### src/rtl/run_initiator.sv
// Run initiator: launches in_num one-at-a-time run requests, waits for each
// in_done, and faults if the responder stays silent for TIMEOUT cycles.
module run_initiator #(
    parameter int TIMEOUT = 16
) (
    input  logic       clk,
    input  logic       rst,
    input  logic       in_start,
    input  logic [7:0] in_num,
    input  logic       in_done,
    output logic       out_run,
    output logic       out_busy,
    output logic       out_finish,
    output logic       out_timeout,
    output logic [7:0] out_count
);

    typedef enum logic [2:0] {IDLE, ISSUE, WAIT, FINISH, FAULT} state_t;

    localparam logic [7:0] TIMER_LAST = 8'(TIMEOUT - 1);

    if (TIMEOUT < 2 || TIMEOUT > 255) begin : g_bad_timeout
        $error("run_initiator: TIMEOUT must lie in 2..255");
    end

    state_t     state;
    state_t     next_state;
    logic [7:0] timer;
    logic [7:0] num_latched;
    logic [7:0] count;
    logic       last_run;

    assign last_run = (count + 8'd1) == num_latched;

    always_ff @(posedge clk or posedge rst) begin
        if (rst) begin
            state <= IDLE;
        end else begin
            state <= next_state;
        end
    end

    // A completion in the same cycle as timer expiry takes priority over the fault.
    always_comb begin
        next_state = state;
        case (state)
            IDLE, FAULT: begin
                if (in_start) begin
                    next_state = (in_num != 8'd0) ? ISSUE : FINISH;
                end
            end
            ISSUE:  next_state = WAIT;
            WAIT: begin
                if (in_done) begin
                    next_state = last_run ? FINISH : ISSUE;
                end else if (timer == TIMER_LAST) begin
                    next_state = FAULT;
                end
            end
            FINISH: next_state = IDLE;
            default: next_state = IDLE;
        endcase
    end

    always_ff @(posedge clk or posedge rst) begin
        if (rst) begin
            timer       <= 8'd0;
            num_latched <= 8'd0;
            count       <= 8'd0;
        end else begin
            case (state)
                IDLE, FAULT: begin
                    if (in_start) begin
                        count <= 8'd0;
                        timer <= 8'd0;
                        if (in_num != 8'd0) begin
                            num_latched <= in_num;
                        end
                    end
                end
                ISSUE: timer <= 8'd0;
                WAIT: begin
                    if (in_done) begin
                        count <= count + 8'd1;
                    end else begin
                        timer <= timer + 8'd1;
                    end
                end
                default: ;
            endcase
        end
    end

    always_comb begin
        out_run     = (state == ISSUE);
        out_busy    = (state == ISSUE) || (state == WAIT);
        out_finish  = (state == FINISH);
        out_timeout = (state == FAULT);
        out_count   = count;
    end

endmodule

### config.mk
export PLATFORM = asap7
export DESIGN_NAME = run_initiator
export DESIGN_NICKNAME = d
export VERILOG_FILES = /design/src/rtl/run_initiator.sv
export SDC_FILE = /design/constraint.sdc
export NUM_CORES = 1
export LEC_CHECK = 0
export BUFFER_PORTS_ARGS = -buffer_cell BUFx4_ASAP7_75t_R
export CORE_MARGIN = 1
export CORE_UTILIZATION = 50
export CORNER = TC
export DETAILED_ROUTE_END_ITERATION = 7
export GPL_TIMING_DRIVEN = 0
export PLACE_DENSITY_LB_ADDON = 0.1
export SLEW_MARGIN = 20
export SYNTH_ARGS = -nofsm -noshare
export SYNTH_HDL_FRONTEND = slang
export SYNTH_SLANG_ARGS = --single-unit
export TNS_END_PERCENT = 5
### constraint.sdc
# times in ps, capacitances in fF
create_clock -name clk -period 585 [get_ports clk]
set_input_delay 29.25 -clock clk [delete_from_list [all_inputs] [get_ports clk]]
set_output_delay 29.25 -clock clk [all_outputs]
set_load 1 [all_outputs]
==> results.sh, run 1 <==
export IMPL_status="finished, final reports clean"
export IMPL_portBuffers=23
export IMPL_die_area_um2=83.3
export IMPL_power_frac_comb_pct=59.6
export IMPL_ys_flop_type="DFFASRHQNx1"
export IMPL_postCtsHoldBufs=8
export IMPL_fin_crit_ps=310
export IMPL_grt_pass1_wl_um=744
export IMPL_switching_power_w=0.000110
export IMPL_ant_nets=0
export IMPL_fmax_ghz=3.23
export IMPL_n_antenna_cell=0
export IMPL_synth_cell_area_um2=25.4
export IMPL_min_path_type="in -> async"
export IMPL_power_w=0.000277
export IMPL_worst_pin_slew_ps=76.0
export IMPL_grt_use_total_pct=6.65
export IMPL_grt_pass1_vias=1653
export IMPL_cts_buffer_depth=2
export IMPL_ys_types=34
export IMPL_post_route_period_util_pct=53.0
export IMPL_die_w_um=9.13
export IMPL_cpPeakStageDelay_ps=91
export IMPL_finalHoldViolCount=0
export IMPL_ys_seq_elements=27
export IMPL_layout_drive_gt1_share_pct=37.6
export IMPL_cts_sinks=27
export IMPL_required_ps=622
export IMPL_synth_adder_area_share_pct=0
export IMPL_crit_slowest_cell="DFFASRHQNx1"
export IMPL_synthArstFlopShare_pct=100
export IMPL_cts_setup_buffers=0
export IMPL_cp_arrival_ps=346
export IMPL_wirelength_um=434
export IMPL_h_tree_depth=1
export IMPL_place_hpwl_um=336
export IMPL_finalSetupViolCount=0
export IMPL_grt_setup_unrepaired="no"
export IMPL_clk_latency_ps=51
export IMPL_dr_pass1_iters=2
export IMPL_grt_start_max_net_pins=28
export IMPL_ios=24
export IMPL_p_per_area_nw_per_um2=8750
export IMPL_finClkSkew_ps=5.18
export IMPL_intPower_w=0.000167
export IMPL_peakVddDrop_v=0.00159
export IMPL_areaGrowthSynthToFinish_pct=24.6
export IMPL_drc_errors=0
export IMPL_hold_ws_ps=8.27
export IMPL_cts_tree="done"
export IMPL_overflow=0
export IMPL_tns_ps=0
export IMPL_power_leakage_nw=23.2
export IMPL_critical_path_peak_fanout=7
export IMPL_place_gp_congestion=0.573
export IMPL_max_slew_margin_rel_pct=76.3
export IMPL_final_max_slew_viol_count=0
export IMPL_crit_chain="OR4x2 > OR4x2 > XNOR2x1 > AND5x1 > AO21x2"
export IMPL_power_frac_seq_pct=32.1
export IMPL_clk_pin_slew_worst_paths_ps=45
export IMPL_start_util_pct=51.1
export IMPL_max_cap_violations=0
export IMPL_die_height_um=9.13
export IMPL_yosys_area_share_simple_pct=23.1
export IMPL_crit_path_start_kind="flop"
export IMPL_path_common_cell="OR4x2"
export IMPL_core_area_um2=49.7
export IMPL_finalWorstSetupSlack_ps=275
export IMPL_syn_avg_cell_area_um2=0.140
export IMPL_wl_per_cell_um=1.46
export IMPL_syn_inst=181
export IMPL_ys_seq_area_share_pct=40.3
export IMPL_yosysWarnings=1
export IMPL_vias_per_cell=5.98
export IMPL_ctsResizeCount=0
export IMPL_cts_buffers=3
export IMPL_switching_share_pct=39.6
export IMPL_vias=1777
export IMPL_clockPowerShare_pct=8.3
export IMPL_pre_cts_ws_ps=286
export IMPL_drt_iter0_markers=15
export IMPL_rows=26
export IMPL_fin_nets=258
export IMPL_endpoint_kind="flop"
export IMPL_synth_comb_area_leader="simple AND/OR/NAND/NOR gates"
export IMPL_synthXorXnorAreaFrac_pct=8.90
export IMPL_synth_compound_area_share_pct=21.4
export IMPL_cts_root_buf="BUFx2"
export IMPL_critPathKind="reg -> reg"
[logic make-up after synthesis]
group           after synthesis
xor+xnor                     14
simple gates                 61
compound gates               49
buf+inv                      29
other cells                   1
flops                        27
[registers in the layout (all words and copies together) (netlist names)]
signal and count:
out_count 8, num_latched 8, timer 8, state 3
[synthesized netlist by cell type (all sizes together), types with 2 or more instances]
cell type,count,area share (%)
OR3,12,4.1
OR4,6,2.5
OR2,5,1.8
AND4,2,0.80
BUF,9,2.7
AND5,2,0.92
NOR2,5,2.0
OAI21,15,6.9
AND3,9,3.1
OAI22,3,1.7
XOR2,2,1.3
AOI21,3,1.4
OA21,17,6.8
NAND2,15,5.4
INV,20,3.5
XNOR2,12,7.6
AND2,2,0.69
AO21,8,2.8
DFFASRHQN,27,40
[per-stage QoR]
stage | util, % | std cells | cell area (µm²)
finish | 63.7 | 297 | 31.6
global route | 63.7 | 297 | 31.6
CTS | 63.0 | 294 | 31.3
detailed placement | 61.2 | 282 | 30.4
global placement | 61.2 | 282 | 30.4
floorplan | - | 207 | 26.5
[layout make-up]
class | count | area [µm²]
multi-input cells | 124 | 13.5
repair buffers | 34 | 3.30
flip-flops and latches | 27 | 10.2
well taps | 52 | 1.52
fillers | 278 | 18.0
tie cells | 27 | 1.18
clock buffers | 4 | 0.292
plain buffers | 9 | 0.685
inverters | 20 | 0.889
[cells in the final DEF (no fill, tap or decap)]
master	n
INVx2	1
OR2x4	1
XNOR2x1	1
AOI21x1	3
BUFx4	23
OR3x1	12
INVx1	19
OR4x2	2
OR4x1	4
AO21x1	7
AND5x1	2
AND4x1	2
OA21x2	17
XNOR2x2	11
OAI21x1	15
NOR3x1	1
OAI22x1	3
OA22x2	1
NAND3x1	1
NOR2x1	4
BUFx3	2
AND2x2	2
OR2x2	4
DFFASRHQNx1	27
AO21x2	1
NAND2x2	1
NAND2x1	14
OA33x2	1
XOR2x2	2
AND3x1	9
NOR2x2	1
BUFx2	20
BUFx6f	2
OR5x1	1
TIEHIx1	27
AOI22x1	1
[worst paths after layout]
kind                                          start                  endpoint  slack, ps  depth (start not counted)
setup / recovery           out_count[0]$_DFFE_PP0P_      state[1]$_DFFE_PP0P_        275                          5
hold / removal                                  rst      timer[7]$_DFFE_PP0P_          8                          3
setup reg to reg           out_count[0]$_DFFE_PP0P_      state[1]$_DFFE_PP0P_        275                          5
hold reg to reg                timer[7]$_DFFE_PP0P_      timer[7]$_DFFE_PP0P_         58                          1
max in group asynchronous                       rst  out_count[7]$_DFFE_PP0P_        491                          5
min in group clk                           in_start      state[2]$_DFFE_PP0P_         12                          3
[metal layers]
layer / track usage, % / vias up / wire, µm
M7: 0 / - / 0
M6: 0 / 0 / 0
M5: 1.95 / 0 / 11
M4: 1.87 / 11 / 34
M3: 12.3 / 83 / 205
M2: 16.4 / 967 / 182
M1: - / 716 / -
[critical path: cells and delay by family, from the launching register on]
family	cells	cell delay [ps]
compound gates	1	22
simple gates	3	165
flops	1	91
xor+xnor	1	15
[power by group through the flow]
stage / Combinational [W] / Sequential, W / Clock (W)
3_5_place_dp: 0.000163 / 0.0000908 / 0
2_1_floorplan: 0.000138 / 0.0000882 / 0
4_1_cts: 0.000165 / 0.0000890 / 0.0000237
5_1_grt: 0.000173 / 0.0000903 / 0.0000249
3_3_place_gp: 0.000161 / 0.0000904 / 0
6_report: 0.000165 / 0.0000888 / 0.0000230
No activity file was read; power rests on OpenSTA's default activity.
==> run 2: changes to the inputs <==
Clock period 585 ps to 300 ps, I/O delays scaled along.
==> run 2 against run 1 <==
Against the previous run: first-iteration DRC count increased by 20%; fmax rose by 4.6%; sequential share of layout area is 1.2 points lower; final area grew 4.0%; critical path depth did not move; flip-flop and latch count stayed put; register-to-register slack got worse by 270 ps; worst setup slack worse by 270 ps.
==> results.sh, run 2 (synthesized netlist as in run 1, its figures left out) <==
export IMPL_worstHoldStart="in_num[4]"
export IMPL_place_gp_congestion=0.573
export IMPL_start_util_pct=51.1
export IMPL_numPlacedInstances=282
export IMPL_cts_sinks=27
export IMPL_cts_tree="done"
export IMPL_finClkSkew_ps=5.07
export IMPL_post_route_period_util_pct=98.7
export IMPL_ant_nets=0
export IMPL_endpoint_kind="flop"
export IMPL_peakVddDrop_v=0.00336
export IMPL_cts_buffers=3
export IMPL_cts_root_buf="BUFx2"
export IMPL_place_hpwl_um=336
export IMPL_drt_iter0_markers=18
export IMPL_critical_path_peak_fanout=7
export IMPL_rows=26
export IMPL_overflow=0
export IMPL_vias_per_cell=5.96
export IMPL_intPower_w=0.000335
export IMPL_grt_pass1_wl_um=750
export IMPL_grt_pass1_vias=1668
export IMPL_layout_common_cells="BUFx2, DFFASRHQNx1, TIEHIx1"
export IMPL_critPathKind="reg -> reg"
export IMPL_instances_no_fill=313
export IMPL_cp_arrival_ps=333
export IMPL_grt_use_total_pct=6.69
export IMPL_grt_start_max_net_pins=28
export IMPL_clk_pin_slew_worst_paths_ps=45
export IMPL_clk_latency_ps=51
export IMPL_multiInputGateArea_um2=13.5
export IMPL_h_tree_depth=1
export IMPL_vias=1865
export IMPL_areaGrowthSynthToFinish_pct=29.6
export IMPL_p_per_area_nw_per_um2=16700
export IMPL_mostFrequentLayoutCell="BUFx2"
export IMPL_clockPowerShare_pct=8.1
export IMPL_worst_pin_slew_ps=76.3
export IMPL_status="finished, final reports clean"
export IMPL_final_core_util_pct=66.3
export IMPL_ctsResizeCount=0
export IMPL_switching_share_pct=39.2
export IMPL_finalHoldViolCount=0
export IMPL_max_slew_margin_rel_pct=76.2
export IMPL_r2r_start="out_count[1]$_DFFE_PP0P_"
export IMPL_power_frac_comb_pct=61.1
export IMPL_n_fill_cell=276
export IMPL_switching_power_w=0.000216
export IMPL_power_leakage_nw=25.1
export IMPL_power_frac_seq_pct=30.8
export IMPL_hold_ws_ps=3.61
export IMPL_core_area_um2=49.7
export IMPL_seq_area_um2=10.2
export IMPL_wl_per_cell_um=1.45
export IMPL_max_cap_violations=0
export IMPL_crit_path_start_kind="flop"
export IMPL_dpl_cell_area_um2=30.4
export IMPL_cts_buffer_depth=2
export IMPL_fin_nets=274
export IMPL_tns_ps=0
export IMPL_dr_pass1_iters=2
export IMPL_die_height_um=9.13
export IMPL_n_antenna_cell=0
export IMPL_wirelength_um=455
export IMPL_fin_crit_ps=296
export IMPL_die_w_um=9.13
export IMPL_die_area_um2=83.3
export IMPL_min_path_type="in -> reg"
export IMPL_design_area_um2=32.9
export IMPL_portBuffers=23
export IMPL_fmax_ghz=3.38
export IMPL_drc_errors=0
export IMPL_final_max_slew_viol_count=0
export IMPL_finalSetupViolCount=0
export IMPL_layout_drive_gt1_share_pct=41.4
export IMPL_required_ps=337
export IMPL_ios=24
export IMPL_startpoint="out_count[1]$_DFFE_PP0P_"
## run 2: changes by cell type in the layout (fill, tap and decap cells not counted)
cell / before / now
BUFx3: 2 / 9
BUFx2: 20 / 29
## run 2: critical path, cell delays in order, from the launching register on
cell and delay [ps]:
DFFASRHQNx1 81, OR4x2 64, OR4x2 56, XNOR2x1 15
AND5x1 42, AO21x2 22
## run 2: repair_timing
action	4_1_cts	5_1_grt
endpoints found under the hold margin	9	14
endpoints found under the setup margin	1	1
setup buffers	1	6
hold buffers	9	9
## run 2: through the flow
| step | power, W | worst slack [ps] |
|---|---|---|
| after floorplan | 0.000442 | 12.9 |
| after global placement | 0.000491 | 1.87 |
| after detailed placement | 0.000496 | 0.687 |
| after CTS | 0.000543 | 1.46 |
| after global routing | 0.000573 | -0.789 |
| final | 0.000551 | 3.80 |
## run 2: path summary, 6_finish.rpt
kind / depth (start not counted) / slack, ps / endpoint
max: 5 / 4 / state[1]$_DFFE_PP0P_
min: 3 / 4 / num_latched[4]$_DFFE_PP0P_
max reg2reg: 5 / 4 / state[1]$_DFFE_PP0P_
min reg2reg: 1 / 58 / timer[7]$_DFFE_PP0P_
max in group asynchronous: 6 / 203 / out_count[7]$_DFFE_PP0P_
min in group asynchronous: 4 / 11 / timer[7]$_DFFE_PP0P_
## run 2: power by group through the flow
stage / Combinational [W] / Clock [W] / Sequential, W
2_1_floorplan: 0.000270 / 0 / 0.000172
3_3_place_gp: 0.000315 / 0 / 0.000176
3_5_place_dp: 0.000319 / 0 / 0.000177
4_1_cts: 0.000326 / 0.0000462 / 0.000171
5_1_grt: 0.000352 / 0.0000485 / 0.000172
6_report: 0.000336 / 0.0000448 / 0.000170
## run 2: per-layer routing
| layer | wire length (µm) | GRT usage, % |
|---|---|---|
| M2 | 185 | 16.5 |
| M3 | 223 | 12.4 |
| M4 | 34 | 1.82 |
| M5 | 11 | 1.95 |
| M6 | 0 | 0 |
| M7 | 0 | 0 |
## run 2: layout make-up
type                    count  area share, %
plain buffers               9           2.08
clock buffers               4          0.886
inverters                  20           2.70
multi-input cells         124           41.2
flip-flops and latches     27           31.1
well taps                  52           4.61
tie cells                  27           3.59
repair buffers             50           13.9
==> run 3: changes to the inputs <==
Settings changed: GPL_TIMING_DRIVEN 0 to default.
==> run 3 against run 2 <==
Against the previous run: highest routed layer unchanged; die area stayed put; count of clock-buffer cells in the layout stayed put; first-iteration DRC count grew to 3.1 times the previous value; flip-flop and latch count stayed put; fmax is 6.3% higher; cell count is 2.9% lower; wire length is 5.7% higher; critical path depth stayed put.
==> results.sh, run 3 (synthesized netlist as in run 1, its figures left out) <==
export IMPL_status="finished, final reports clean"
export IMPL_dr_pass1_iters=4
export IMPL_tns_ps=0
export IMPL_cp_arrival_ps=317
export IMPL_wl_m2_um=190
export IMPL_required_ps=338
export IMPL_ctsResizeCount=0
export IMPL_post_route_period_util_pct=92.9
export IMPL_ios=24
export IMPL_switching_share_pct=39.7
export IMPL_start_util_pct=51.1
export IMPL_vias_per_cell=6.12
export IMPL_ant_nets=0
export IMPL_endpoint_kind="flop"
export IMPL_intPower_w=0.000330
export IMPL_min_path_cells=3
export IMPL_fmax_ghz=3.59
export IMPL_grt_pass1_wl_um=795
export IMPL_cts_sinks=27
export IMPL_rows=26
export IMPL_grt_use_total_pct=7.17
export IMPL_crit_path_start_kind="flop"
export IMPL_power_frac_comb_pct=60.8
export IMPL_cts_tree="done"
export IMPL_areaGrowthSynthToFinish_pct=26.6
export IMPL_clk_latency_ps=51
export IMPL_worstHoldStart="in_num[1]"
export IMPL_worst_pin_slew_ps=113
export IMPL_switching_power_w=0.000218
export IMPL_drc_errors=0
export IMPL_place_gp_congestion=0.593
export IMPL_wl_per_cell_um=1.58
export IMPL_h_tree_depth=1
export IMPL_pre_cts_ws_ps=28.7
export IMPL_critical_path_peak_fanout=7
export IMPL_overflow=0
export IMPL_place_hpwl_um=375
export IMPL_critPathKind="reg -> reg"
export IMPL_clockPowerShare_pct=8.2
export IMPL_p_per_area_nw_per_um2=17000
export IMPL_reg2regPathDepth=5
export IMPL_wl_m4_um=33
export IMPL_hold_end="num_latched[1]$_DFFE_PP0P_"
export IMPL_layout_common_cells="DFFASRHQNx1, TIEHIx1, BUFx4"
export IMPL_peakVddDrop_v=0.00316
export IMPL_power_leakage_nw=24.1
export IMPL_clk_pin_slew_worst_paths_ps=45
export IMPL_grt_start_max_net_pins=16
export IMPL_finalWorstSetupSlack_ps=21.3
export IMPL_cts_buffer_depth=2
export IMPL_die_height_um=9.13
export IMPL_cts_root_buf="BUFx2"
export IMPL_power_frac_seq_pct=31.1
export IMPL_min_path_type="in -> reg"
export IMPL_cts_buffers=3
export IMPL_vias=1860
export IMPL_die_area_um2=83.3
export IMPL_max_slew_margin_rel_pct=64.8
export IMPL_reg2reg_to="state[1]$_DFFE_PP0P_"
export IMPL_grt_pass1_vias=1764
export IMPL_route_m3_wl_um=244
export IMPL_power_w=0.000548
export IMPL_core_area_um2=49.7
export IMPL_fin_nets=265
export IMPL_r2r_setup_slack_ps=21
export IMPL_die_w_um=9.13
export IMPL_wirelength_um=481
export IMPL_finClkSkew_ps=5.11
export IMPL_finalHoldViolCount=0
export IMPL_max_cap_violations=0
export IMPL_fin_crit_ps=279
export IMPL_finalSetupViolCount=0
export IMPL_cts_setup_buffers=0
export IMPL_r2r_start="out_count[2]$_DFFE_PP0P_"
export IMPL_final_max_slew_viol_count=0
export IMPL_grt_setup_unrepaired="no"
export IMPL_layout_drive_gt1_share_pct=39.3
export IMPL_drt_iter0_markers=56
export IMPL_n_antenna_cell=0
export IMPL_portBuffers=23
run 3: what timing repair did:
action	in CTS	in global routing
endpoints found under the setup margin	0	0
hold buffers	10	5
endpoints found under the hold margin	21	5
run 3: worst max-delay path by stage:
stage | from | end | slack [ps] | depth (start not counted)
after global routing | state[0]$_DFFE_PP0P_ | out_busy | 15 | 4
after global placement | out_count[2]$_DFFE_PP0P_ | state[1]$_DFFE_PP0P_ | 32 | 5
final | out_count[2]$_DFFE_PP0P_ | state[1]$_DFFE_PP0P_ | 21 | 5
after floorplan | out_count[0]$_DFFE_PP0P_ | state[1]$_DFFE_PP0P_ | 13 | 5
after detailed placement | out_count[2]$_DFFE_PP0P_ | state[1]$_DFFE_PP0P_ | 29 | 5
after CTS | out_count[2]$_DFFE_PP0P_ | state[1]$_DFFE_PP0P_ | 21 | 5
run 3: area by class of cell:
class,instances,area [µm²]
clock buffer,4,0.292
fill,268,17.5
inverter,20,0.889
multi-input combinational,124,13.5
sequential,27,10.2
tap,52,1.52
tie,27,1.18
timing repair buffer,50,4.49
run 3: power by group through the flow:
stage	sequential (W)	combinational [W]	clock (W)
2_1_floorplan	0.000172	0.000270	0
3_3_place_gp	0.000173	0.000323	0
3_5_place_dp	0.000174	0.000328	0
4_1_cts	0.000170	0.000332	0.0000454
5_1_grt	0.000173	0.000345	0.0000481
6_report	0.000170	0.000333	0.0000446
run 3: worst max-delay path, stage by stage (launching register included):
cell and delay [ps]:
DFFASRHQNx1 69, OR4x2 61, OR4x2 56, XNOR2x1 15
AND5x1 42, AO21x2 22
run 3: layer usage:
layer | part of all wire [%] | vias to the layer above | global-route usage (%)
M1 | - | 731 | -
M2 | 40 | 1034 | 16.9
M3 | 51 | 84 | 14.2
M4 | 6.9 | 11 | 1.53
M5 | 2.5 | 0 | 2.30
M6 | 0 | 0 | 0
M7 | 0 | - | 0
run 3: metrics by stage:
step / utilization, % / hold slack [ps] / area [µm²] / instances
floorplan: - / 25.7 / 26.5 / 207
global placement: 61.9 / 50.4 / 30.8 / 285
detailed placement: 61.9 / 50.6 / 30.8 / 285
CTS: 64.0 / 0.661 / 31.8 / 299
global route: 64.7 / -0.598 / 32.1 / 304
finish: 64.7 / 1.93 / 32.1 / 304
